## src/rtl/a0_stream_buffer_if.sv

```systemverilog
// a0_stream_buffer_if: valid/ready output stream of the a0 capture buffer.
//   out_valid  head entry available (driven by the buffer)
//   out_ready  sink accepts the head entry (driven by the sink)
//   out_data   head entry value
//   out_stamp  head entry timestamp, present only when A0_STREAM_TIMESTAMP_EN is defined
// Modports: master = buffer side, slave = sink side.
interface a0_stream_buffer_if #(
    parameter int WIDTH = 32,
    parameter int TSW   = 16
);
    logic             out_valid;
    logic             out_ready;
    logic [WIDTH-1:0] out_data;
`ifdef A0_STREAM_TIMESTAMP_EN
    logic [TSW-1:0]   out_stamp;
`endif

    modport master (
        output out_valid,
        output out_data,
        input  out_ready
`ifdef A0_STREAM_TIMESTAMP_EN
        , output out_stamp
`endif
    );

    modport slave (
        input  out_valid,
        input  out_data,
        output out_ready
`ifdef A0_STREAM_TIMESTAMP_EN
        , input out_stamp
`endif
    );
endinterface

```

## src/rtl/a0_stream_buffer.sv

```systemverilog
// a0_stream_buffer: watches the CPU a0 tap, queues every new value in a
// first-word-fall-through FIFO and presents it on a valid/ready stream.
// Values arriving while the FIFO is full (and not popping) are dropped and
// counted rather than lost silently.
// Optional feature macro: A0_STREAM_TIMESTAMP_EN (per-entry cycle stamp).
// Ports:
//   clk, rst    clock, synchronous active-high reset
//   a0_in       CPU a0_output tap
//   capture_en  enables change detection and push
//   flush       synchronous FIFO clear (keeps overflow/drop_count)
//   out         stream interface (master modport): valid/ready/data[/stamp]
//   count       occupancy 0..DEPTH
//   overflow    sticky: at least one value dropped
//   drop_count  dropped-value count, saturating at 255
module a0_stream_buffer #(
    parameter int WIDTH = 32,
    parameter int DEPTH = 8,
    parameter int TSW   = 16
) (
    input  logic                     clk,
    input  logic                     rst,
    input  logic [WIDTH-1:0]         a0_in,
    input  logic                     capture_en,
    input  logic                     flush,
    a0_stream_buffer_if.master       out,
    output logic [$clog2(DEPTH):0]   count,
    output logic                     overflow,
    output logic [7:0]               drop_count
);
    localparam int AW = $clog2(DEPTH);
    localparam int CW = AW + 1;

    if (DEPTH < 2 || (DEPTH & (DEPTH - 1)) != 0 || TSW < 1) begin : g_bad_param
        $error("a0_stream_buffer: DEPTH must be a power of two >= 2 and TSW >= 1");
    end

    logic [WIDTH-1:0] mem [DEPTH];
    logic [AW-1:0]    wr_ptr;
    logic [AW-1:0]    rd_ptr;
    logic [WIDTH-1:0] last_a0;
    logic             primed;

`ifdef A0_STREAM_TIMESTAMP_EN
    logic [TSW-1:0]   ts_cnt;
    logic [TSW-1:0]   stamp_mem [DEPTH];
`endif

    logic full;
    logic pop;
    logic push_req;
    logic push;
    logic drop;

    always_comb begin
        full     = (count == CW'(DEPTH));
        pop      = out.out_valid && out.out_ready;
        push_req = capture_en && (!primed || a0_in != last_a0);
        // At full, a same-cycle pop frees the slot the push needs.
        push     = push_req && (!full || pop);
        drop     = push_req && full && !pop;
    end

    assign out.out_valid = (count != '0);
    assign out.out_data  = mem[rd_ptr];
`ifdef A0_STREAM_TIMESTAMP_EN
    assign out.out_stamp = stamp_mem[rd_ptr];
`endif

    always_ff @(posedge clk) begin
        if (rst) begin
            wr_ptr     <= '0;
            rd_ptr     <= '0;
            count      <= '0;
            last_a0    <= '0;
            primed     <= 1'b0;
            overflow   <= 1'b0;
            drop_count <= '0;
            for (int unsigned i = 0; i < DEPTH; i++) begin
                mem[i] <= '0;
`ifdef A0_STREAM_TIMESTAMP_EN
                stamp_mem[i] <= '0;
`endif
            end
`ifdef A0_STREAM_TIMESTAMP_EN
            ts_cnt <= '0;
`endif
        end else begin
`ifdef A0_STREAM_TIMESTAMP_EN
            // Free-running; flush does not touch it.
            ts_cnt <= ts_cnt + 1'b1;
`endif
            if (flush) begin
                // Clearing primed forces the next enabled cycle to re-capture a0_in.
                wr_ptr <= '0;
                rd_ptr <= '0;
                count  <= '0;
                primed <= 1'b0;
            end else begin
                // last_a0 follows every detected change, even a dropped one,
                // so a stalled sink never causes a value to be queued twice.
                if (push_req) begin
                    last_a0 <= a0_in;
                    primed  <= 1'b1;
                end
                if (push) begin
                    mem[wr_ptr] <= a0_in;
`ifdef A0_STREAM_TIMESTAMP_EN
                    stamp_mem[wr_ptr] <= ts_cnt;
`endif
                    wr_ptr <= wr_ptr + 1'b1;
                end
                if (pop) begin
                    rd_ptr <= rd_ptr + 1'b1;
                end
                if (drop) begin
                    overflow <= 1'b1;
                    if (drop_count != 8'hFF) begin
                        drop_count <= drop_count + 8'd1;
                    end
                end
                if (push && !pop) begin
                    count <= count + 1'b1;
                end else if (pop && !push) begin
                    count <= count - 1'b1;
                end
            end
        end
    end
endmodule

```

## src/flat_wrapper.sv

```systemverilog
// flat-port wrapper written by rule: the top's interface ports become plain ports
module a0_stream_buffer_flat 
#(
    parameter int WIDTH = 32,
    parameter int DEPTH = 8,
    parameter int TSW   = 16
)
  (clk, rst, a0_in, capture_en, flush, count, overflow, drop_count, out_out_valid, out_out_data, out_out_ready);
  a0_stream_buffer_if #(.WIDTH(WIDTH), .TSW(TSW)) out_i ();
  input  logic clk;
  input  logic rst;
  input  logic [WIDTH-1:0] a0_in;
  input  logic capture_en;
  input  logic flush;
  output logic [$clog2(DEPTH):0] count;
  output logic overflow;
  output logic [7:0] drop_count;
  output wire logic [$bits(out_i.out_valid)-1:0] out_out_valid;
  output wire logic [$bits(out_i.out_data)-1:0] out_out_data;
  input wire logic [$bits(out_i.out_ready)-1:0] out_out_ready;
  assign out_out_valid = out_i.out_valid;
  assign out_out_data = out_i.out_data;
  assign out_i.out_ready = out_out_ready;
  a0_stream_buffer #(.WIDTH(WIDTH), .DEPTH(DEPTH), .TSW(TSW)) u_core (.clk(clk), .rst(rst), .a0_in(a0_in), .capture_en(capture_en), .flush(flush), .out(out_i), .count(count), .overflow(overflow), .drop_count(drop_count));
endmodule
```

## config.mk

```make
export PLATFORM = asap7
export DESIGN_NAME = a0_stream_buffer_flat
export DESIGN_NICKNAME = d
export VERILOG_FILES = /design/src/rtl/a0_stream_buffer_if.sv /design/src/rtl/a0_stream_buffer.sv /design/src/flat_wrapper.sv
export SDC_FILE = /design/constraint.sdc
export NUM_CORES = 1
export LEC_CHECK = 0
export BUFFER_PORTS_ARGS = -buffer_cell BUFx4_ASAP7_75t_R
export CORE_AREA = 1 1 29.6 29.8
export CORNER = WC
export CTS_BUF_LIST = BUFx8_ASAP7_75t_R
export CTS_CLUSTER_DIAMETER = 15
export DETAILED_ROUTE_END_ITERATION = 10
export DIE_AREA = 0 0 30.6 30.8
export GPL_ROUTABILITY_DRIVEN = 0
export PLACE_DENSITY = 0.47
export SYNTH_ARGS = -nofsm -noshare
export SYNTH_HDL_FRONTEND = slang
export SYNTH_SLANG_ARGS = --single-unit
export TNS_END_PERCENT = 50
```

## constraint.sdc

```tcl
# times in ps, capacitances in fF
create_clock -name clk -period 810 [get_ports clk]
set_input_delay 121.5 -clock clk [delete_from_list [all_inputs] [get_ports clk]]
set_output_delay 121.5 -clock clk [all_outputs]
set_load 2 [all_outputs]
```

==> flow_summary.toml, run 1 <==
[timing]
max_freq_mhz = 1330
final_max_slew_viol_count = 0
relSlewSlack_pct = 10.1
min_period_ps = 750
tns_ps = 0
setup_viol_count_final = 0
rsz0062_at_grt = "no"
worstMarginPinSlew_ps = 288
setup_ws_ps = 59.9
skew_ps = 7.30
timing.final.crit_share_pct = 92.6
hold_slack_ps = 34.5
finalHoldViolCount = 0

[detailed_routing]
wl_mm = 6.62
antenna_left = 0
vias = 17500
route.m3.wl_mm = 3.09
viasPerCell = 7.82
wl_m4_um = 523
drcViolationCount = 0
wl_m2_mm = 2.90
drt-initial-drc-count = 252
firstDrtPassIters = 4
wire_per_inst_um = 2.96

[power]
power_density_mw_per_mm2 = 2950
clockPowerShare_pct = 39.7
p_total_uw = 754
p_seq_share_pct = 49.4
ir_worst_vdd_uv = 1100
combPwrFrac_pct = 10.9
intPower_uw = 571
power.switching_uw = 180
leakage_uw = 3.62
p_sw_share_pct = 23.9

[global_routing]
grt_pass1_vias = 15600
grt_max_degree = 95
grt_usage_pct = 8.24
overflow = 0
grt_pass1_wl_mm = 9.58

[logic_synthesis]
synth_area_per_cell_um2 = 0.121
synth_seq_cells = 311
synth_top_cells_by_count = "DFFHQNx1 (311), NOR2x1 (265), AND3x1 (264)"
synth_top_area_share_pct = 37.4
synth-async-reset-ratio_pct = 0
synthCells = 2007
ys_types = 37
synth.most_common_cell = "DFFHQNx1"
synth_area_leader_cell = "DFFHQNx1"
ys_warn_count = 1
yosysSeqAreaShare_pct = 37.4
synth_area_leaders = "DFFHQNx1 (37%), NOR2x1 (9.5%), AND3x1 (9.5%)"
synthesis.area_um2 = 243
synthFlopType = "DFFHQNx1"
syn_nets = 2045

[floorplanning]
ios = 83
dieArea_um2 = 942
die_y_um = 30.8
start_util_pct = 29.7
num_rows = 106
die-width_um = 30.6
core_area_um2 = 818

[placement]
port_buffers = 82
dp_hpwl_mm = 3.88
place_ws_ps = 59.3

[setup_path]
cp_max_fo = 52
critPathLaunchType = "register"
required_ps = 689
crit_arrival_ps = 629
crit_type = "reg -> out"
cp-end-kind = "output pin"
rr_worst_depth = 8

[clock_network]
clk_pin_slew_worst_paths_ps = 21
cts_tree = "built"
cts_buffers = 43
cts_buffer_depth = 3
clkLatencyLatePin_ps = 121
ctsResizeCount = 0
post_cts.repair.setup_buffers = 0
htreeDepth = 2
cts_sinks = 311
clockRootBuffer = "BUFx8"
cts_hold_buf = 0

[layout]
nets = 1985
layout-drive-gt1-share_pct = 27.8
area_growth_pct = 5.20
diodes = 0

[worst_hold_path]
min_path_cells = 2
hold_class = "in -> reg"

[outcome]
status = "completed"

[run]
maxCapViolCount = 0
[area by class of cell]
class / count / area (µm²)
clock inverter: 16 / 0.729
tap: 266 / 7.76
inverter: 124 / 5.50
sequential: 311 / 90.8
timing repair buffer: 132 / 13.4
multi-input combinational: 1335 / 128
clock buffer: 51 / 8.92
fill: 3865 / 562
[critical path, cell delays in order (launching register included)]
cell      delay (ps)
DFFHQNx3         159
BUFx5             96
OA211x2           96
OR3x1             47
OA21x2            31
BUFx4             44
[path summary, 6_finish.rpt]
path / startpoint / endpoint / slack [ps]
worst max register to register: u_core.last_a0[16]$_SDFFE_PP0P_ / u_core.mem[0][19]$_SDFFCE_PN0P_ / 117
worst max-delay path: register / out_out_data[13] / 60
worst min register to register: u_core.drop_count[7]$_SDFFE_PP0P_ / u_core.drop_count[7]$_SDFFE_PP0P_ / 80
worst min-delay path: rst / u_core.drop_count[7]$_SDFFE_PP0P_ / 34
[cell usage in the layout, fill, tap and decap left out, types with 2 or more instances in the layout]
cell	netlist	routed
DFFHQNx1	311	308
NOR2x1	265	265
AND3x1	264	264
AO21x1	178	178
NAND2x1	138	138
INVx1	124	135
OA211x2	132	132
AO21x2	116	116
BUFx4	0	81
BUFx8	0	51
OR3x1	45	45
OAI21x1	38	38
OR2x2	37	37
OA21x2	36	36
BUFx2	184	23
AND2x2	15	15
XNOR2x1	12	12
BUFx6f	4	10
BUFx3	48	9
BUFx5	0	8
XNOR2x2	7	7
NAND2x2	7	7
OR5x1	6	6
OR4x1	5	5
NOR3x1	5	5
AND4x1	4	4
AOI21x1	4	4
AO22x1	4	4
OAI22x1	3	3
NAND3x1	3	3
INVx2	0	3
AO221x1	2	2
INVx3	0	2
AND5x2	2	2
DFFHQNx3	0	2
[through the flow]
stage / instance area (µm²) / util [%] / instances
final: 255 / 31.2 / 2235
after global routing: 255 / 31.2 / 2235
after CTS: 255 / 31.2 / 2235
after detailed placement: 246 / 30.1 / 2168
after global placement: 246 / 30.1 / 2168
after floorplan: 243 / - / 2007
[sequential cells by signal, summed over array words and instances (netlist names), named ones only]
| name | flops |
|---|---|
| u_core.primed | 1 |
| u_core.count | 4 |
| u_core.mem | 256 |
| u_core.wr_ptr | 3 |
| u_core.overflow | 1 |
| u_core.rd_ptr | 3 |
| u_core.drop_count | 8 |
| u_core.last_a0 | 32 |
[routing by layer]
layer / part of all wire [%] / track usage [%] / vias up
M7: 0 / 0 / -
M6: 0 / 0 / 0
M5: 1.6 / 1.14 / 0
M4: 7.9 / 2.30 / 101
M3: 47 / 16.0 / 788
M2: 44 / 20.7 / 10000
M1: - / - / 6565
[cell families (layout without fill, tap and decap cells)]
kind of cell             count (synthesis)  after routing  share of synthesized area (%)
AO/OA/AOI/OAI                          516            516                           21.9
XOR/XNOR                                20             20                           1.39
adder cells (fa/ha/maj)                  1              1                         0.0841
buffers and inverters                  361            323                           9.78
flip-flops                             311            311                           37.4
AND/OR/NAND/NOR                        798            798                           29.5
[power by group through the flow]
stage | registers, µW | logic (µW) | clock network (µW)
4_1_cts | 373 | 83.0 | 305
6_report | 373 | 82.3 | 299
5_1_grt | 373 | 86.5 | 317
2_1_floorplan | 384 | 66.9 | 0
3_3_place_gp | 384 | 82.8 | 0
3_5_place_dp | 384 | 82.8 | 0
(Power assumes the default switching activity.)
==> run 2: changes to the inputs <==
BUFFER_PORTS_ARGS = not set   (was -buffer_cell BUFx4_ASAP7_75t_R)
DONT_BUFFER_PORTS = 1   (was not set)
PLACE_DENSITY = 0.46   (was 0.47)
==> run 2 against run 1 <==
Effect of this change:
- die area is the same
- clock skew grew 0.43 ps
- count of clock-buffer cells in the layout grew 1
- maximum frequency is essentially flat
- design area shrank 2.7%
- total power shrank 0.90%
- routed wire length shrank 1.6%
- largest cell class unchanged
==> flow_summary.toml, run 2 (same netlist as run 1, synthesis figures left out) <==
[outcome]
status = "completed"

[floorplanning]
die-width_um = 30.6
num_rows = 106
ios = 83
core_area_um2 = 818
start_util_pct = 29.7
dieArea_um2 = 942
die_y_um = 30.8

[timing]
skew_ps = 7.73
worstMarginPinSlew_ps = 262
tns_ps = 0
max_freq_mhz = 1330
setup_viol_count_final = 0
rsz0062_at_grt = "no"
min_period_ps = 751
timing.final.crit_share_pct = 92.7
relSlewSlack_pct = 18.0
finalHoldViolCount = 0
final_max_slew_viol_count = 0

[detailed_routing]
vias = 17000
drcViolationCount = 0
firstDrtPassIters = 4
viasPerCell = 7.86
wl_mm = 6.51
wire_per_inst_um = 3.02
antenna_left = 0
drt-initial-drc-count = 434
route.m3.wl_mm = 3.01
wl_m4_um = 630
wl_m2_mm = 2.75

[power]
ir_worst_vdd_uv = 871
power_density_mw_per_mm2 = 3010
p_total_uw = 747
leakage_uw = 3.43

[setup_path]
crit_arrival_ps = 629
cp_max_fo = 24
cpPeakStageDelay_ps = 152
crit_slowest_cell = "DFFHQNx3"
cp-end-kind = "output pin"
critPathLaunchType = "register"
path_buf_inv = 2
rr_worst_depth = 8
crit_type = "reg -> out"
r2r_slack_ps = 116
path_cells = "INVx3 -> BUFx2 -> OA211x2 -> OR3x1 -> OA21x2"
cp.depth = 5
r2r_end = "u_core.mem[6][13]$_SDFFCE_PN0P_"
cpLargestDelayFamily = "buffers and inverters"
worstReg2RegStart = "u_core.last_a0[16]$_SDFFE_PP0P_"
required_ps = 689

[run]
maxCapViolCount = 0

[worst_hold_path]
hp-start = "rst"
min_path_cells = 2
hold_class = "in -> reg"
hold_path_end = "u_core.count[2]$_SDFFE_PP0P_"

[clock_network]
cts_buffers = 43
clockRootBuffer = "BUFx8"
cts_buffer_depth = 3
htreeDepth = 2
clkLatencyLatePin_ps = 122
cts_sinks = 311
clk_pin_slew_worst_paths_ps = 21
cts_tree = "built"

[layout]
reg.largest.list = "u_core.mem (256), u_core.last_a0 (32), u_core.drop_count (8)"
seq_area_um2 = 90.8
diodes = 0
regMostFlops = "u_core.mem"
area_growth_pct = 2.33
fillers = 3789
layout-drive-gt1-share_pct = 24.7
layout_commonest_cell = "DFFHQNx1"
nets = 1900
largest_register_ffs = 256
multiInputGateArea_um2 = 128
final_cell_mix = "DFFHQNx1 (308), NOR2x1 (265), AND3x1 (264), AO21x1 (178), NAND2x1 (138)"

[global_routing]
overflow = 0
grt_pass1_vias = 15000
grt_usage_pct = 8.07
grt_pass1_wl_mm = 9.35
grt_max_degree = 164

[placement]
port_buffers = 0
dp_hpwl_mm = 3.79
run 2: layer usage:
| layer | global-route usage, % | share of wire (%) |
|---|---|---|
| M7 | 0 | 0 |
| M6 | 0 | 0 |
| M5 | 1.23 | 1.9 |
| M3 | 15.6 | 46 |
| M2 | 19.6 | 42 |
| M4 | 2.94 | 9.7 |
run 2: per-stage QoR:
step                      setup WS (ps)  cell area, µm²  util [%]  hold WS, ps  instances
after detailed placement           98.9             237      29.0         79.7       2079
after global routing               36.5             248      30.4         2.16       2156
after global placement             99.2             237      29.0         78.3       2079
after floorplan                     173             243         -         74.6       2007
final                              59.4             248      30.4         12.2       2156
after CTS                          55.8             247      30.2         4.16       2153
run 2: area by class of cell:
class	instances	area share, %
Multi-Input combinational cell	1335	51.7
Sequential cell	311	36.5
Clock buffer	52	3.66
Tap cell	266	3.12
Timing Repair Buffer	47	2.39
Inverter	124	2.21
Clock inverter	21	0.411
run 2: where the power goes:
part           internal, µW  switching [µW]
registers               367            5.29
clock network           174             135
logic                  28.2            35.3
run 2: worst max path at each step:
stage,startpoint,endpoint,slack (ps)
finish,register,out_out_data[12],59
global route,register,out_out_data[12],37
CTS,register,out_out_data[12],56
detailed placement,a0_in[8],u_core.mem[6][13]$_SDFFCE_PN0P_,99
global placement,a0_in[8],u_core.mem[6][13]$_SDFFCE_PN0P_,99
floorplan,a0_in[11],u_core.count[2]$_SDFFE_PP0P_,173
run 2: timing repair:
action / 4_1_cts / 5_1_grt
hold endpoints to repair: 1 / 0
gates resized for setup: 0 / 0
hold buffers: 1 / 0
setup buffers: 0 / 0
==> run 3: changes to the inputs <==
PLACE_DENSITY = 0.49   (was 0.46)
==> run 3 against run 2 <==
Effect of this change:
- the run now ends with slew limit unresolved
- clock power about the same
- worst setup slack lost 4.2 ps
- utilization decreased by 0.11 points
- total power fell by 0.47%
- flip-flop and latch count unchanged
- critical endpoint is now out_out_data[6]
- largest power group unchanged
==> flow_summary.toml, run 3 (same netlist as run 1, synthesis figures left out) <==
[outcome]
status = "finished with violations"
violations = "slew limit"

[setup_path]
endpoint = "out_out_data[6]"
crit_type = "reg -> out"
cp-end-kind = "output pin"
required_ps = 689
r2r_slack_ps = 112
crit_arrival_ps = 633
rr_worst_depth = 8
r2r_end = "u_core.mem[6][12]$_SDFFCE_PN0P_"
worstReg2RegStart = "u_core.last_a0[16]$_SDFFE_PP0P_"
cp_max_fo = 41
critPathLaunchType = "register"

[layout]
layout_commonest_cell = "DFFHQNx1"
nets = 1892
largest_register_ffs = 256
reg.largest.list = "u_core.mem (256), u_core.last_a0 (32), u_core.drop_count (8)"
finish.utilization_pct = 30.3
regMostFlops = "u_core.mem"
layout-drive-gt1-share_pct = 24.5
diodes = 0
area_growth_pct = 1.97
final_cell_mix = "DFFHQNx1 (308), NOR2x1 (265), AND3x1 (264), AO21x1 (178), NAND2x1 (138)"
final_cell_area_um2 = 248

[floorplanning]
start_util_pct = 29.7
num_rows = 106
die-width_um = 30.6
die_y_um = 30.8
ios = 83
dieArea_um2 = 942
core_area_um2 = 818

[clock_network]
cts_tree = "built"
clockRootBuffer = "BUFx8"
clkLatencyLatePin_ps = 123
clk_pin_slew_worst_paths_ps = 22
cts_sinks = 311
htreeDepth = 2
ctsResizeCount = 0
cts_buffers = 42
cts_buffer_depth = 3

[timing]
final_max_slew_viol_count = 14
rsz0062_at_grt = "no"
setup_ws_ps = 55.3
relSlewSlack_pct = -2.36
max_freq_mhz = 1320
hold_slack_ps = 14.1
skew_ps = 10.0
finalHoldViolCount = 0
setup_viol_count_final = 0
timing.final.crit_share_pct = 93.2
tns_ps = 0
min_period_ps = 755
worstMarginPinSlew_ps = 328

[detailed_routing]
drt-initial-drc-count = 279
viasPerCell = 7.84
drcViolationCount = 0
vias = 16800
wire_per_inst_um = 2.95
antenna_left = 0
firstDrtPassIters = 4
wl_mm = 6.32

[placement]
placed_area_um2 = 237
dp_hpwl_mm = 3.60
place_ws_ps = 111
port_buffers = 0

[worst_hold_path]
min_path_cells = 2
hold_class = "in -> reg"

[power]
power_density_mw_per_mm2 = 3010
ir_worst_vdd_uv = 1100
leakage_uw = 3.41

[global_routing]
grt_pass1_wl_mm = 9.14
grt_max_degree = 130
grt_usage_pct = 7.83
grt_pass1_vias = 15100
overflow = 0

[run]
maxCapViolCount = 0
run 3: changes by cell type in the layout (fill, tap and decap cells not counted):
cell and change:
BUFx5 -2, BUFx2 -6, INVx2 +1, INVx1 -5
INVx4 +3, INVx3 -3, BUFx24 -1, BUFx3 -1
BUFx6f +3
run 3: cell type report:
class / instances / area (µm²)
tap: 266 / 7.76
clock buffer: 52 / 9.10
clock inverter: 17 / 0.889
multi-input combinational: 1335 / 128
fill: 3749 / 570
sequential: 311 / 90.8
timing repair buffer: 40 / 5.19
inverter: 124 / 5.51
run 3: worst min path at each step:
stage                                           start                           endpoint  slack (ps)
CTS                                               rst       u_core.count[2]$_SDFFE_PP0P_           8
finish                                            rst       u_core.count[2]$_SDFFE_PP0P_          14
floorplan                  u_core.primed$_SDFFE_PP0P_         u_core.primed$_SDFFE_PP0P_          75
global route                                      rst       u_core.count[2]$_SDFFE_PP0P_           5
detailed placement  u_core.drop_count[7]$_SDFFE_PP0P_  u_core.drop_count[7]$_SDFFE_PP0P_          79
global placement    u_core.drop_count[7]$_SDFFE_PP0P_  u_core.drop_count[7]$_SDFFE_PP0P_          78
run 3: timing repair:
action | CTS | global route
hold endpoints to repair | 3 | 0
hold buffers | 1 | 0
setup endpoints to repair | 0 | 0
setup buffers | 0 | 0
run 3: layer usage:
metal  GRT usage, %  vias to the layer above  wire length, µm
M1                -                     6384                -
M2             18.6                     9410             2590
M3             15.5                      884             2940
M4             2.87                      136              667
M5             1.18                        0              124
M6                0                        0                0
M7                0                        -                0
run 3: where the power goes:
part / switching, µW / total, µW / internal, µW
sequential: 5.47 / 373 / 366
combinational: 34.7 / 64.7 / 27.6
clock: 133 / 307 / 173
run 3: critical path: stages, from the launching register on:
cell and delay (ps):
DFFHQNx3 151, INVx4 79, BUFx6f 81, OA211x2 81, OR3x1 52, OA21x2 38
run 3: metrics by stage:
stage,power (µW),std cells
2_1_floorplan,451,2007
3_3_place_gp,448,2073
3_5_place_dp,449,2073
4_1_cts,748,2143
5_1_grt,765,2145
6_report,744,2145
